[src/rtl/x_play_pkg.sv]
// Shared types and default sizing for the IceDAC sample loader / playback sequencer.
// Memory depth drives the default address width so the two cannot disagree.
package x_play_pkg;

  localparam int MEM_DEPTH    = 2048;
  localparam int X_ADDR_W     = $clog2(MEM_DEPTH);
  localparam int X_DATA_W     = 6;
  localparam int X_READ_LAT   = 3;
  localparam int X_DIV_W      = 16;

  typedef enum logic [1:0] {
    ST_IDLE = 2'd0,
    ST_LOAD = 2'd1,
    ST_PLAY = 2'd2
  } state_t;

endpackage

[src/rtl/x_play_tick.sv]
// Playback rate divider: reloads with the latched period and pulses a tick
// every period+1 cycles while running.
module x_play_tick #(
  parameter int DIV_W = 16
) (
  input  logic             i_clk,
  input  logic             i_nrst,
  input  logic             i_start,
  input  logic             i_run,
  input  logic [DIV_W-1:0] i_div,
  output logic             o_tick
);

  logic [DIV_W-1:0] cnt;
  logic [DIV_W-1:0] period;

  // NOTE: sequential state uses non-blocking assignments so every register
  // samples pre-edge values regardless of process ordering.
  always_ff @(posedge i_clk or negedge i_nrst) begin
    if (!i_nrst) begin
      cnt    <= '0;
      period <= '0;
    end else if (i_start) begin
      cnt    <= i_div;
      period <= i_div;
    end else if (i_run) begin
      cnt <= (cnt == '0) ? period : cnt - 1'b1;
    end
  end

  assign o_tick = i_run && (cnt == '0);

endmodule

[src/rtl/x_play.sv]
// Sample loader and cyclic playback sequencer; sole master of the sample memory.
// Loads a waveform from a valid/ready stream, then replays it at a divided rate.
module x_play
  import x_play_pkg::*;
#(
  parameter int ADDR_W   = X_ADDR_W,
  parameter int DATA_W   = X_DATA_W,
  parameter int READ_LAT = X_READ_LAT,
  parameter int DIV_W    = X_DIV_W
) (
  input  logic              i_clk,
  input  logic              i_nrst,
  input  logic              i_load_valid,
  output logic              o_load_ready,
  input  logic [DATA_W-1:0] i_load_data,
  input  logic              i_load_last,
  input  logic              i_play,
  input  logic [DIV_W-1:0]  i_div,
  output logic [ADDR_W-1:0] o_mem_addr,
  output logic              o_mem_we,
  output logic [DATA_W-1:0] o_mem_wdata,
  input  logic [DATA_W-1:0] i_mem_rdata,
  output logic [DATA_W-1:0] o_sample,
  output logic              o_sample_valid,
  output logic [ADDR_W-1:0] o_len,
  output logic              o_playing
);

  state_t              state;
  state_t              next_state;
  logic                loaded;
  logic [READ_LAT-1:0] rd_pipe;
  logic                accept;
  logic                last_beat;
  logic                issue;
  logic                start_play;
  logic                tick;
  logic [ADDR_W-1:0]   wr_addr;
  logic [ADDR_W-1:0]   rd_addr;

  assign accept = i_load_valid && o_load_ready;

  // o_mem_addr doubles as the write pointer during LOAD and the read pointer in PLAY.
  assign wr_addr   = (state == ST_LOAD) ? o_mem_addr + 1'b1 : '0;
  assign last_beat = i_load_last || (&wr_addr);
  assign rd_addr   = (start_play || (o_mem_addr == o_len)) ? '0 : o_mem_addr + 1'b1;

  // NOTE: every combinational output gets a default first so no path
  // through the case statement can infer a latch.
  always_comb begin
    next_state = state;
    start_play = 1'b0;
    issue      = 1'b0;
    case (state)
      ST_IDLE: begin
        // A load beat wins over a play request; a single-beat waveform
        // with last set completes immediately.
        if (accept) begin
          next_state = last_beat ? ST_IDLE : ST_LOAD;
        end else if (i_play && loaded) begin
          next_state = ST_PLAY;
          start_play = 1'b1;
          issue      = 1'b1;
        end
      end
      ST_LOAD: begin
        if (accept && last_beat) next_state = ST_IDLE;
      end
      ST_PLAY: begin
        if (!i_play)   next_state = ST_IDLE;
        else if (tick) issue      = 1'b1;
      end
      default: next_state = ST_IDLE;
    endcase
  end

  always_ff @(posedge i_clk or negedge i_nrst) begin
    if (!i_nrst) begin
      state        <= ST_IDLE;
      loaded       <= 1'b0;
      o_load_ready <= 1'b0;
      o_playing    <= 1'b0;
      o_mem_addr   <= '0;
      o_mem_we     <= 1'b0;
      o_mem_wdata  <= '0;
      o_len        <= '0;
    end else begin
      state        <= next_state;
      o_load_ready <= (next_state != ST_PLAY);
      o_playing    <= (next_state == ST_PLAY);
      o_mem_we     <= accept;
      if (accept) begin
        o_mem_addr  <= wr_addr;
        o_mem_wdata <= i_load_data;
        loaded      <= last_beat;
        if (last_beat) o_len <= wr_addr;
      end else if (issue) begin
        o_mem_addr <= rd_addr;
      end
    end
  end

  // NOTE: the read pipe is a handful of flops, not a memory, so it is reset;
  // that is what drops in-flight reads on an asynchronous reset.
  always_ff @(posedge i_clk or negedge i_nrst) begin
    if (!i_nrst) begin
      rd_pipe        <= '0;
      o_sample       <= '0;
      o_sample_valid <= 1'b0;
    end else begin
      rd_pipe[0] <= issue;
      for (int i = 1; i < READ_LAT; i++) rd_pipe[i] <= rd_pipe[i-1];
      o_sample_valid <= rd_pipe[READ_LAT-1];
      if (rd_pipe[READ_LAT-1]) o_sample <= i_mem_rdata;
    end
  end

  x_play_tick #(
    .DIV_W(DIV_W)
  ) u_tick (
    .i_clk  (i_clk),
    .i_nrst (i_nrst),
    .i_start(start_play),
    .i_run  (state == ST_PLAY),
    .i_div  (i_div),
    .o_tick (tick)
  );

endmodule
[config.mk]
export PLATFORM = asap7
export DESIGN_NAME = x_play
export DESIGN_NICKNAME = d
export VERILOG_FILES = /design/src/rtl/x_play_pkg.sv /design/src/rtl/x_play_tick.sv /design/src/rtl/x_play.sv
export SDC_FILE = /design/constraint.sdc
export NUM_CORES = 1
export LEC_CHECK = 0
export CORE_MARGIN = 1.2
export CORE_UTILIZATION = 63
export CORNER = TC
export DETAILED_ROUTE_END_ITERATION = 7
export DONT_BUFFER_PORTS = 1
export PLACE_DENSITY = 0.91
export SYNTH_ARGS = -nofsm -noshare
export SYNTH_HDL_FRONTEND = slang
export SYNTH_HIERARCHICAL = 1
export SYNTH_MINIMUM_KEEP_SIZE = 0
export SYNTH_SLANG_ARGS = --single-unit
[constraint.sdc]
# times in ps, capacitances in fF
create_clock -name i_clk -period 410 [get_ports i_clk]
set_input_delay 61.5 -clock i_clk [delete_from_list [all_inputs] [get_ports i_clk]]
set_output_delay 61.5 -clock i_clk [all_outputs]
set_load 3 [all_outputs]
* Yosys cells after proc, flatten, opt, wreduce, memory -nomap -nowiden
Cells that the tools add are included.
** Storage, ports and cells
- Bits in registers :: 76
- Memories :: 0
- Memory bits (read-only) :: 0
- RAM bits :: 0
- Input port bits :: 33
- Bits in latches :: 0
** Operators by class
- Shift-type cells :: 0
- Divide/modulo/power cells :: 0
- Bitwise gates (word level) :: 0
- Order comparisons :: 0
- Add/subtract/negate cells :: 2
- Equal/unequal tests :: 5
- Reductions and logical operators :: 12
- Mux-type cells :: 19
- Multipliers :: 0
** Operators by type and width (count)
- 2-to-1 mux 16 bit :: 3
- 2-to-1 mux 11 bit :: 4
- logical NOT 16 bit :: 1
- subtractor 16 x 1 -> 16 bit, second input constant :: 1
- adder 11 x 1 -> 11 bit, second input constant :: 1
- equality test 11 bit :: 1
- AND reduction 11 bit :: 1
- 2-to-1 mux 2 bit :: 4
- 2-to-1 mux 1 bit :: 6
- one-hot mux 2 bit (3 select lines) :: 1
- equality test 2 bit, second input constant :: 2
- logical AND 1 bit :: 4
- nonzero test 2 bit :: 2
- equality test 2 x 1 -> 1 bit, second input constant :: 1
- logical NOT 2 bit :: 1
- logical OR 1 bit :: 2
- inequality test 2 bit, second input constant :: 1
- one-hot mux 1 bit (2 select lines) :: 1
- AND reduction 2 bit :: 1

* Depth between registers and ports, before layout
Gate-level depths: netlist of run 1.
- Word-level depth :: 8
- Depth in mapped cells :: 9
- Mapped depth without buffers :: 7

* Cells and area by module
The synthesis of run 1 kept the hierarchy.
** Modules (own cells, without submodules)
- x_play :: seq. area each 16.300 µm², cells an instance 253, times used 1, area each 35.036 µm²
- x_play_tick :: seq. area each 12.131 µm², cells an instance 184, times used 1, area each 28.504 µm²

* Least setup slack after synthesis of run 1
No wires, ideal clock.
- Kind :: register to register
- Start :: register o_load_ready
- End :: register u_tick.cnt[5]
- Arrival time :: 345.9 ps
- Clock period less this slack :: 373.8 ps
- Cell stages (with the launch flop) :: 10
- Setup slack :: 36.2 ps
- Library setup time :: 27.9 ps
- Path through :: DFFASRHQNx1 INVx1 NAND2x1 BUFx2 AND5x1 BUFx6f INVx1 AND2x2 OA211x2 AOI211x1
** Between the ends
- Cells in the longest elaborated chain, start to end :: 4
** Ends and longest elaborated chain
- start: declaration :: line x_play.sv:14 : output logic o_load_ready,
- start signal: assignment :: line x_play.sv:89 : o_load_ready <= (next_state != ST_PLAY);
- logical AND 1 bit (*) :: line x_play.sv:41 : assign accept = i_load_valid && o_load_ready;
- 2-to-1 mux 1 bit (*) :: line x_play.sv:58 : if (accept) begin
- 2-to-1 mux 1 bit (*) :: line x_play.sv:54 : case (state)
- named net start_play :: line x_play.sv:36 : logic start_play;
- 2-to-1 mux 16 bit or nonzero test 2 bit (tied branches)
- end signal: assignment :: line x_play_tick.sv:24 : cnt <= i_div;
- end signal: assignment :: line x_play_tick.sv:27 : cnt <= (cnt == '0) ? period : cnt - 1'b1;
- end: declaration :: line x_play_tick.sv:14 : logic [DIV_W-1:0] cnt;
The timed path passes the listed nets; every way through them passes the cells marked *.
A chain may end at the register's enable or synchronous reset.

* Worst setup path in the final report of run 1
- Start :: register o_mem_addr[3]
- End :: register o_len[6]
** Between the ends
- Cells in the longest elaborated chain, start to end :: 5
** Ends and longest elaborated chain
- start: declaration :: line x_play.sv:19 : output logic [ADDR_W-1:0] o_mem_addr,
- start signal: assignment :: line x_play.sv:93 : o_mem_addr <= wr_addr;
- start signal: assignment :: line x_play.sv:98 : o_mem_addr <= rd_addr;
- adder 11 x 1 -> 11 bit (*) :: line x_play.sv:44 : assign wr_addr = (state == ST_LOAD) ? o_mem_addr + 1'b1 : '0;
- 2-to-1 mux 11 bit (*) :: line x_play.sv:44
- AND reduction 11 bit :: line x_play.sv:45 : assign last_beat = i_load_last || (&wr_addr);
- logical OR 1 bit :: line x_play.sv:45
- AND reduction 2 bit (no line)
- end signal: assignment :: line x_play.sv:96 : if (last_beat) o_len <= wr_addr;
- end: declaration :: line x_play.sv:25 : output logic [ADDR_W-1:0] o_len,
Mark *: on every way between the ends. The rest lies on a longest branch, timed or not.

==> metrics.txt, run 1 <==
outcome completed; worst skew pair latency 68 ps; final core utilization 0.731; Antenna Cells 0; post-route antenna net violation count 0; WL final roughly 1200 um; Final Non-Filler Cells 618; die area between 150 and 200 sq um; peak supply drop around 4.6 mV; die width 12.4 um; fin nets ~570; Via density 7.14; Die H 12.4 um; root buf cell BUFx2; Final setup viols 0; I/O Pins 71; largest net degree at the start of global routing 76; max-cap viol count 0; synth warn 33; clk sinks 75; Most used DFF post-synth DFFASRHQNx1; Post-DP HPWL a little over 900 um; #FFs+latches synth 75; Placed Cells ~570; Fin Setup TNS 0 ps; worst min path class input port to flip-flop; final worst slack 37.6 ps; Final Cycle Share 0.908; syn avg cell area approximately 0.15 sq um; Worst EP arrival roughly 420 ps; Core Footprint approximately 97 sq um; ratio of cells with drive above 1 in the final layout 0.260; ys async rst share 1.00; port buffer count 0; DRC viols 0; Setup CP Type flip-flop to flip-flop; synthesized netlist cell count ~440; leakage power between 40 and 50 nW; row cnt 36; post-synthesis sequential area ratio 0.447; CTS Buffer Depth 2; Final Hold Vio Count 0; DRT iter0 DRCs approximately 130; Crit Path Max Fanout 12; f_max 2680 MHz; area delta synth->final 11.7%; pre-CTS setup slack ~43 ps; Worst EP required around 460 ps; via count roughly 4.4k; first-pass GRT wire length roughly 2000 um; vias in the first global route 4,116; clk_skew between 8 and 9 ps; GRT Util Overall 0.0994; first drt pass iteration count 4; routability cong. 0.570; GR Overflow Total 0; Clock Pin Slew Worst Setup and Hold Paths 39 ps; synthesized cell area about 64 sq um; Tmin final 372 ps; Pins Over Slew Limit 0; worst slew pin tran 133 ps; CTS tree done; critical path endpoint category flip-flop; Slew headroom 0.584; RSZ-0062 raised after global routing false; starting density of the core 0.654; total CTS buffers 9; Avg WL per Cell 2.00 um; CTS H-tree lvls 3; Worst setup SP type flip-flop; final hold slack 3.02 ps; PwrDens between 9000 and 10,000 mW/mm^2; Synth cell types 37; setup repair bufs after CTS 0
worst max-delay path: stages (launching register included):
cell	delay, ps
DFFASRHQNx1	80
OR5x1	79
NOR2x1	39
OR5x1	59
NAND2x1	38
BUFx3	38
OAI21x1	15
cell usage in the layout (no fill, tap or decap):
cell type	n
AO221x2	4
XOR2x2	15
INVx4	2
AOI21x1	3
NAND3x1	2
AO21x2	4
AOI211x1	5
AND5x1	4
INVx3	2
OR5x1	3
AND2x2	22
OR2x2	6
OA211x2	5
BUFx8	1
BUFx2	42
AO221x1	4
XNOR2x2	7
OA22x2	1
DFFASRHQNx1	75
BUFx10	1
INVx1	62
AO21x1	41
BUFx3	10
OA21x2	13
NOR2x1	23
NAND2x1	22
AND4x2	3
AND4x1	6
INVx6	1
AND5x2	2
AND3x1	22
OR3x1	8
TIEHIx1	75
OR4x1	8
AO22x1	10
AO31x2	1
OAI21x1	17
AO32x1	14
cell usage after synthesis, types with 2 or more instances:
master	n	area share
AND4x2	3	0.0055
TIEHIx1	2	0.0014
AND2x2	22	0.030
OR3x1	8	0.011
AO32x1	14	0.026
AO21x2	4	0.0064
OR2x2	6	0.0083
AO21x1	41	0.056
NOR2x1	23	0.032
NAND3x1	2	0.0050
OR4x1	8	0.013
NAND2x1	22	0.030
AO22x1	10	0.021
INVx1	62	0.043
AOI21x1	3	0.0055
BUFx2	10	0.011
AO221x1	4	0.0092
AOI211x1	5	0.014
AND3x1	22	0.030
AO221x2	4	0.010
OAI21x1	17	0.031
AND5x1	4	0.0073
XOR2x2	15	0.038
AND5x2	2	0.0092
BUFx6f	9	0.021
OR5x1	3	0.0055
OA21x2	13	0.021
DFFASRHQNx1	75	0.45
AND4x1	6	0.0096
XNOR2x2	7	0.018
OA211x2	5	0.0092
through the flow:
stage / power [W] / area (sq um)
floorplan: 0.000559 / 66.7
global placement: 0.000569 / 67.1
detailed placement: 0.000576 / 67.1
CTS: 0.000700 / 70.2
global route: 0.000727 / 71.0
finish: 0.000704 / 71.0
kinds of logic after synthesis:
family | share of synthesized area
AO/OA/AOI/OAI | 0.215
AND/OR/NAND/NOR | 0.197
buffers and inverters | 0.0838
XOR/XNOR | 0.0555
flip-flops | 0.447
other | 0.00138
path summary, 6_finish.rpt:
check,startpoint,end,slack (ps),cells after the start
setup reg to reg,o_mem_addr[3]$_DFFE_PN0P_,o_len[6]$_DFFE_PN0P_,38,6
max in group asynchronous,i_nrst,o_mem_addr[6]$_DFFE_PN0P_,350,2
min in group asynchronous,i_nrst,u_tick/cnt[4]$_DFFE_PN0P_,12,2
setup / recovery,o_mem_addr[3]$_DFFE_PN0P_,o_len[6]$_DFFE_PN0P_,38,6
hold / removal,i_load_valid,o_mem_wdata[2]$_DFFE_PN0P_,3,2
hold reg to reg,rd_pipe[0]$_DFF_PN0_,rd_pipe[1]$_DFF_PN0_,40,1
per-layer routing:
metal	global-route usage	share of wire	up-vias	routed length, um
M1	-	-	1641	-
M2	0.216	0.33	2396	402
M3	0.204	0.50	325	621
M4	0.0380	0.13	50	163
M5	0.0295	0.039	0	48
M6	0	0	0	0
M7	0	0	-	0
registers in the layout, indices dropped and copies added, names as in the netlist:
register / count
o_mem_addr: 11
o_sample_valid: 1
o_load_ready: 1
o_mem_we: 1
o_mem_wdata: 6
u_tick/cnt: 16
o_sample: 6
o_len: 11
state: 1
u_tick/period: 16
o_playing: 1
loaded: 1
rd_pipe: 3
repair_timing:
item / CTS / global route
hold buffers: 23 / 10
endpoints found under the hold margin: 100 / 6
setup endpoints to repair: 0 / 0
report_power, final:
group / internal (W) / total [W] / switching, W / leakage, nW
logic: 0.000143 / 0.000279 / 0.000136 / 34.2
clock network: 0.0000406 / 0.000121 / 0.0000804 / 1.50
registers: 0.000247 / 0.000304 / 0.0000565 / 12.1
area by class of cell:
| class | count | area (sq um) |
|---|---|---|
| tap | 72 | 2.10 |
| clock buffer | 11 | 0.933 |
| fill | 480 | 26.1 |
| clock inverter | 5 | 0.437 |
| multi-input combinational | 275 | 29.7 |
| inverter | 62 | 2.71 |
| sequential | 75 | 28.4 |
| timing repair buffer | 43 | 3.38 |
| tie | 75 | 3.28 |
Power figures use the tool's default switching activity.
==> run 2: changes to the inputs <==
--- a/config.mk
+++ b/config.mk
@@ -6,11 +6,11 @@
 export NUM_CORES = 1
 export LEC_CHECK = 0
 export CORE_MARGIN = 1.2
-export CORE_UTILIZATION = 63
+export CORE_UTILIZATION = 65
 export CORNER = TC
 export DETAILED_ROUTE_END_ITERATION = 7
 export DONT_BUFFER_PORTS = 1
-export PLACE_DENSITY = 0.91
+export PLACE_DENSITY = 0.94
 export SYNTH_ARGS = -nofsm -noshare
 export SYNTH_HDL_FRONTEND = slang
 export SYNTH_HIERARCHICAL = 1
==> constraint.sdc (replaced) <==
# times in ps, capacitances in fF
create_clock -name i_clk -period 440 [get_ports i_clk]
set_input_delay 66 -clock i_clk [delete_from_list [all_inputs] [get_ports i_clk]]
set_output_delay 66 -clock i_clk [all_outputs]
set_load 3 [all_outputs]
==> metrics.txt, run 2 (same netlist as run 1, synthesis figures left out) <==
Final setup viols 0; root buf cell BUFx2; Post-DP HPWL between 900 and 1000 um; Final Hold Vio Count 0; Pins Over Slew Limit 0; first-pass GRT wire length 1970 um; DRC viols 0; row cnt 36; via count ~4.5k; PwrDens between 9000 and 10,000 mW/mm^2; worst skew pair latency about 66 ps; max-cap viol count 0; vias in the first global route slightly above 4k; Clock Pin Slew Worst Setup and Hold Paths between 30 and 40 ps; area delta synth->final 10.4%; clk_skew roughly 7.5 ps; filler instances 463; DRT iter0 DRCs 174; Setup CP Type flip-flop to flip-flop; Crit Path Max Fanout 13; CTS tree done; first drt pass iteration count 4; critical path endpoint category flip-flop; routability cong. between 0.5 and 0.6; CP delay by family, top simple AND/OR/NAND/NOR gates; peak supply drop approximately 3.9 mV; worst min path class input port to flip-flop; largest net degree at the start of global routing 76; Tmin final ~380 ps; Core Footprint around 96 sq um; CP cell instances OR5x1 > OA21x2 > OR5x1 > NAND2x1 > OA21x2; GR Overflow Total 0; clk sinks 75; f_max about 2700 MHz; Via density between 7 and 8; CTS Buffer Depth 2; Worst EP required a little under 500 ps; Antenna Cells 0; Avg WL per Cell between 2 and 2.5 um; Fin Setup TNS 0 ps; leakage power 46.7 nW; CP max stage delay 92 ps; CP bufs+invs 0; fin nets 563; starting density of the core 0.665; Worst EP arrival 426 ps; post-route antenna net violation count 0; WL final about 1200 um; die width 12.3 um; RSZ-0062 raised after global routing false; ratio of cells with drive above 1 in the final layout 0.245; total CTS buffers 9; worst slew pin tran 140 ps; final hold slack approximately 7.5 ps; CTS H-tree lvls 3; slowest stage cell, crit path DFFASRHQNx1; outcome completed; Final Cycle Share 0.857; die area 151 sq um; largest registers u_tick/cnt (16), u_tick/period (16); Slew headroom 0.562; I/O Pins about 70; Worst setup SP type flip-flop; port buffer count 0; GRT Util Overall 0.0997; Die H roughly 12 um; most frequent cells in the layout DFFASRHQNx1 (75), TIEHIx1 (75), INVx1 (62), AO21x1 (41), BUFx2 (34)
## run 2: final cells by class
| class | count | area, sq um | share of cell area |
|---|---|---|---|
| flip-flops and latches | 75 | 28.4 | 0.405 |
| clock inverters | 5 | 0.437 | 0.00624 |
| inverters | 62 | 2.71 | 0.0387 |
| tie cells | 75 | 3.28 | 0.0468 |
| well taps | 72 | 2.10 | 0.0299 |
| clock buffers | 11 | 0.933 | 0.0133 |
| multi-input cells | 275 | 29.7 | 0.423 |
| repair buffers | 32 | 2.54 | 0.0362 |
## run 2: worst register-to-register path: cells and delay by family (launching register included)
family             cells  stage delay [ps]
DFF                    1               92
AOI/OAI and AO/OA      2               81
and+or+nand+nor        3              189
## run 2: routing by layer
| layer | GRT usage | wire length, um | up-vias | share of wire |
|---|---|---|---|---|
| M6 | 0 | 0 | 0 | 0 |
| M3 | 0.209 | 630 | 357 | 0.52 |
| M4 | 0.0413 | 154 | 57 | 0.13 |
| M7 | 0 | 0 | - | 0 |
| M5 | 0.0259 | 48 | 0 | 0.039 |
| M1 | - | - | 1619 | - |
| M2 | 0.211 | 390 | 2429 | 0.32 |
## run 2: stage by stage
| stage | worst slack (ps) | std cells | utilization | cell area, sq um | total power (W) |
|---|---|---|---|---|---|
| floorplan | 66.2 | 510 | - | 66.7 | 0.000521 |
| global placement | 83.9 | 566 | 0.700 | 66.8 | 0.000525 |
| detailed placement | 71.7 | 566 | 0.700 | 66.8 | 0.000531 |
| CTS | 66.9 | 603 | 0.731 | 69.8 | 0.000646 |
| global route | 54.7 | 607 | 0.734 | 70.1 | 0.000669 |
| finish | 63.0 | 607 | 0.734 | 70.1 | 0.000649 |
## run 2: worst paths after layout
kind                                                  to  cells past startpoint                 startpoint  slack, ps
max in group asynchronous     o_mem_addr[10]$_DFFE_PN0P_                      2                     i_nrst        372
min in group asynchronous  u_tick/period[14]$_DFFE_PN0P_                      2                     i_nrst         17
setup reg to reg                    o_len[0]$_DFFE_PN0P_                      5  o_mem_addr[1]$_DFFE_PN0P_         63
hold reg to reg                     rd_pipe[1]$_DFF_PN0_                      1       rd_pipe[0]$_DFF_PN0_         42
hold / removal                 u_tick/cnt[1]$_DFFE_PN0P_                      1                   i_div[1]          7
setup / recovery                    o_len[0]$_DFFE_PN0P_                      5  o_mem_addr[1]$_DFFE_PN0P_         63
## run 2: power breakdown
part | switching [W] | total (W) | internal [W]
Sequential | 0.0000582 | 0.000289 | 0.000230
Combinational | 0.000121 | 0.000248 | 0.000128
Clock | 0.0000736 | 0.000112 | 0.0000381
Total | 0.000252 | 0.000649 | 0.000396
## run 2: repair_timing
action	in CTS	in global routing
hold buffers	21	4
hold endpoints to repair	95	9
setup buffers	0	0
==> run 3: changes to the inputs <==
--- a/config.mk
+++ b/config.mk
@@ -13,6 +13,4 @@
 export PLACE_DENSITY = 0.94
 export SYNTH_ARGS = -nofsm -noshare
 export SYNTH_HDL_FRONTEND = slang
-export SYNTH_HIERARCHICAL = 1
-export SYNTH_MINIMUM_KEEP_SIZE = 0
 export SYNTH_SLANG_ARGS = --single-unit
==> metrics.txt, run 3 <==
GR Overflow Total 0; Core Footprint between 90 and 100 sq um; #FFs+latches synth 75; ys async rst share 1.00; fin area between 60 and 70 sq um; first-pass GRT wire length 2080 um; Tmin final between 300 and 400 ps; setup repair bufs after CTS 0; Via density 7.64; Clock Pin Slew Worst Setup and Hold Paths slightly above 40 ps; post-synthesis sequential area ratio 0.446; Post-DP HPWL between 900 and 1000 um; fin nets roughly 550; CP max stage delay a little over 100 ps; first drt pass iteration count 4; worst skew pair latency between 60 and 70 ps; largest area contributor in the synthesized netlist DFFASRHQNx1; Cell Area, Placed roughly 67 sq um; Final Cycle Share 0.807; Crit Path Max Fanout 31; root buf cell BUFx2; ratio of cells with drive above 1 in the final layout 0.260; port buffer count 0; Most used DFF post-synth DFFASRHQNx1; Pins Over Slew Limit 0; syn avg cell area ~0.15 sq um; Worst EP arrival 407 ps; f_max about 2800 MHz; post-synth top area share 0.446; filler instances 446; starting density of the core 0.667; die width 12.3 um; WL final between 1000 and 1500 um; Final Hold Vio Count 0; Synth cell types 38; Post-synth top cells DFFASRHQNx1 (75), INVx1 (62), AO21x1 (43); most common cell in the synthesized netlist DFFASRHQNx1; Antenna Cells 0; DRT iter0 DRCs 189; Worst EP required just under 500 ps; Slew headroom 0.496; synthesized netlist cell count approximately 440; largest registers u_tick.cnt (16), u_tick.period (16); area delta synth->final 9.72%; row cnt 36; peak supply drop between 2 and 3 mV; Worst setup SP type flip-flop; max-cap viol count 0; worst min path class input port to flip-flop; pre-CTS setup slack 99.9 ps; critical path endpoint category flip-flop; via count ~4.6k; Setup CP Type flip-flop to flip-flop; routability cong. approximately 0.54; largest net degree at the start of global routing 76; Die H around 12 um; synthesized cell area approximately 64 sq um; CTS tree done; final worst slack roughly 85 ps; final hold slack 4.44 ps; total CTS buffers 9; Avg WL per Cell about 2.2 um; top cells by area, synth DFFASRHQNx1 (45%), AO21x1 (5.9%), OA211x2 (4.8%); Fin Setup TNS 0 ps; die area 151 sq um; outcome completed; most frequent cells in the layout DFFASRHQNx1 (75), TIEHIx1 (75), INVx1 (62), AO21x1 (43), BUFx2 (29); CTS Buffer Depth 2; PwrDens approximately 8600 mW/mm^2; slowest stage cell, crit path DFFASRHQNx1; I/O Pins around 70; post-route antenna net violation count 0; RSZ-0062 raised after global routing false; leakage power ~47 nW; GRT Util Overall 0.107; hold_buf cts 17; clk sinks 75; DRC viols 0; synth warn 1; CTS H-tree lvls 3; vias in the first global route between 4k and 5k; Final setup viols 0; clk_skew roughly 7.4 ps; cell mode on critical path AND2x2; worst slew pin tran 161 ps; CP cell instances AND2x2 > AND2x2 > AO32x1 > AO22x1
-- run 3: kinds of logic after synthesis --
group / share of synthesized area
compound gates: 0.253
simple gates: 0.165
buf+inv: 0.0846
flops: 0.446
xor+xnor: 0.0506
other cells: 0.000686
-- run 3: cell type report --
type / instances / area (sq um) / area share
multi-input cells: 269 / 29.9 / 0.427
flip-flops and latches: 75 / 28.4 / 0.407
tie cells: 75 / 3.28 / 0.0469
inverters: 64 / 2.83 / 0.0405
well taps: 72 / 2.10 / 0.0300
repair buffers: 25 / 1.98 / 0.0284
clock buffers: 10 / 0.860 / 0.0123
clock inverters: 6 / 0.583 / 0.00834
-- run 3: path summary, 6_finish.rpt --
path / start / to / slack (ps) / cells after the start
max reg2reg: state[0]$_DFF_PN0_ / u_tick.cnt[4]$_DFFE_PN0P_ / 85 / 4
max: state[0]$_DFF_PN0_ / u_tick.cnt[4]$_DFFE_PN0P_ / 85 / 4
max in group asynchronous: i_nrst / o_sample[2]$_DFFE_PN0P_ / 370 / 2
min in group asynchronous: i_nrst / u_tick.cnt[8]$_DFFE_PN0P_ / 6 / 2
min: i_load_valid / o_mem_we$_DFF_PN0_ / 4 / 2
min reg2reg: rd_pipe[0]$_DFF_PN0_ / rd_pipe[1]$_DFF_PN0_ / 42 / 1
-- run 3: power by group --
part           leakage [nW]  internal (W)  total, W  switching, W
clock network          1.64     0.0000379  0.000117     0.0000792
logic                  32.6      0.000104  0.000208      0.000104
registers              12.4      0.000226  0.000278     0.0000520
total                  46.6      0.000368  0.000604      0.000235
-- run 3: per-layer routing --
layer / share of wire / wire length (um) / global-route usage / up-vias
M7: 0 / 0 / 0 / -
M6: 0 / 0 / 0 / 0
M5: 0.044 / 58 / 0.0380 / 0
M4: 0.14 / 188 / 0.0368 / 75
M3: 0.51 / 680 / 0.219 / 423
M2: 0.30 / 395 / 0.230 / 2444
M1: - / - / - / 1610
-- run 3: metrics by stage --
stage / total power (W) / util / std cells
floorplan: 0.000466 / - / 511
global route: 0.000622 / 0.732 / 596
detailed placement: 0.000482 / 0.700 / 559
CTS: 0.000600 / 0.729 / 592
global placement: 0.000475 / 0.700 / 559
finish: 0.000604 / 0.732 / 596
-- run 3: worst max-delay path: cells and delay by family (launching register included) --
kind            cells  cell delay (ps)
compound gates      2               65
simple gates        2              158
flops               1              104
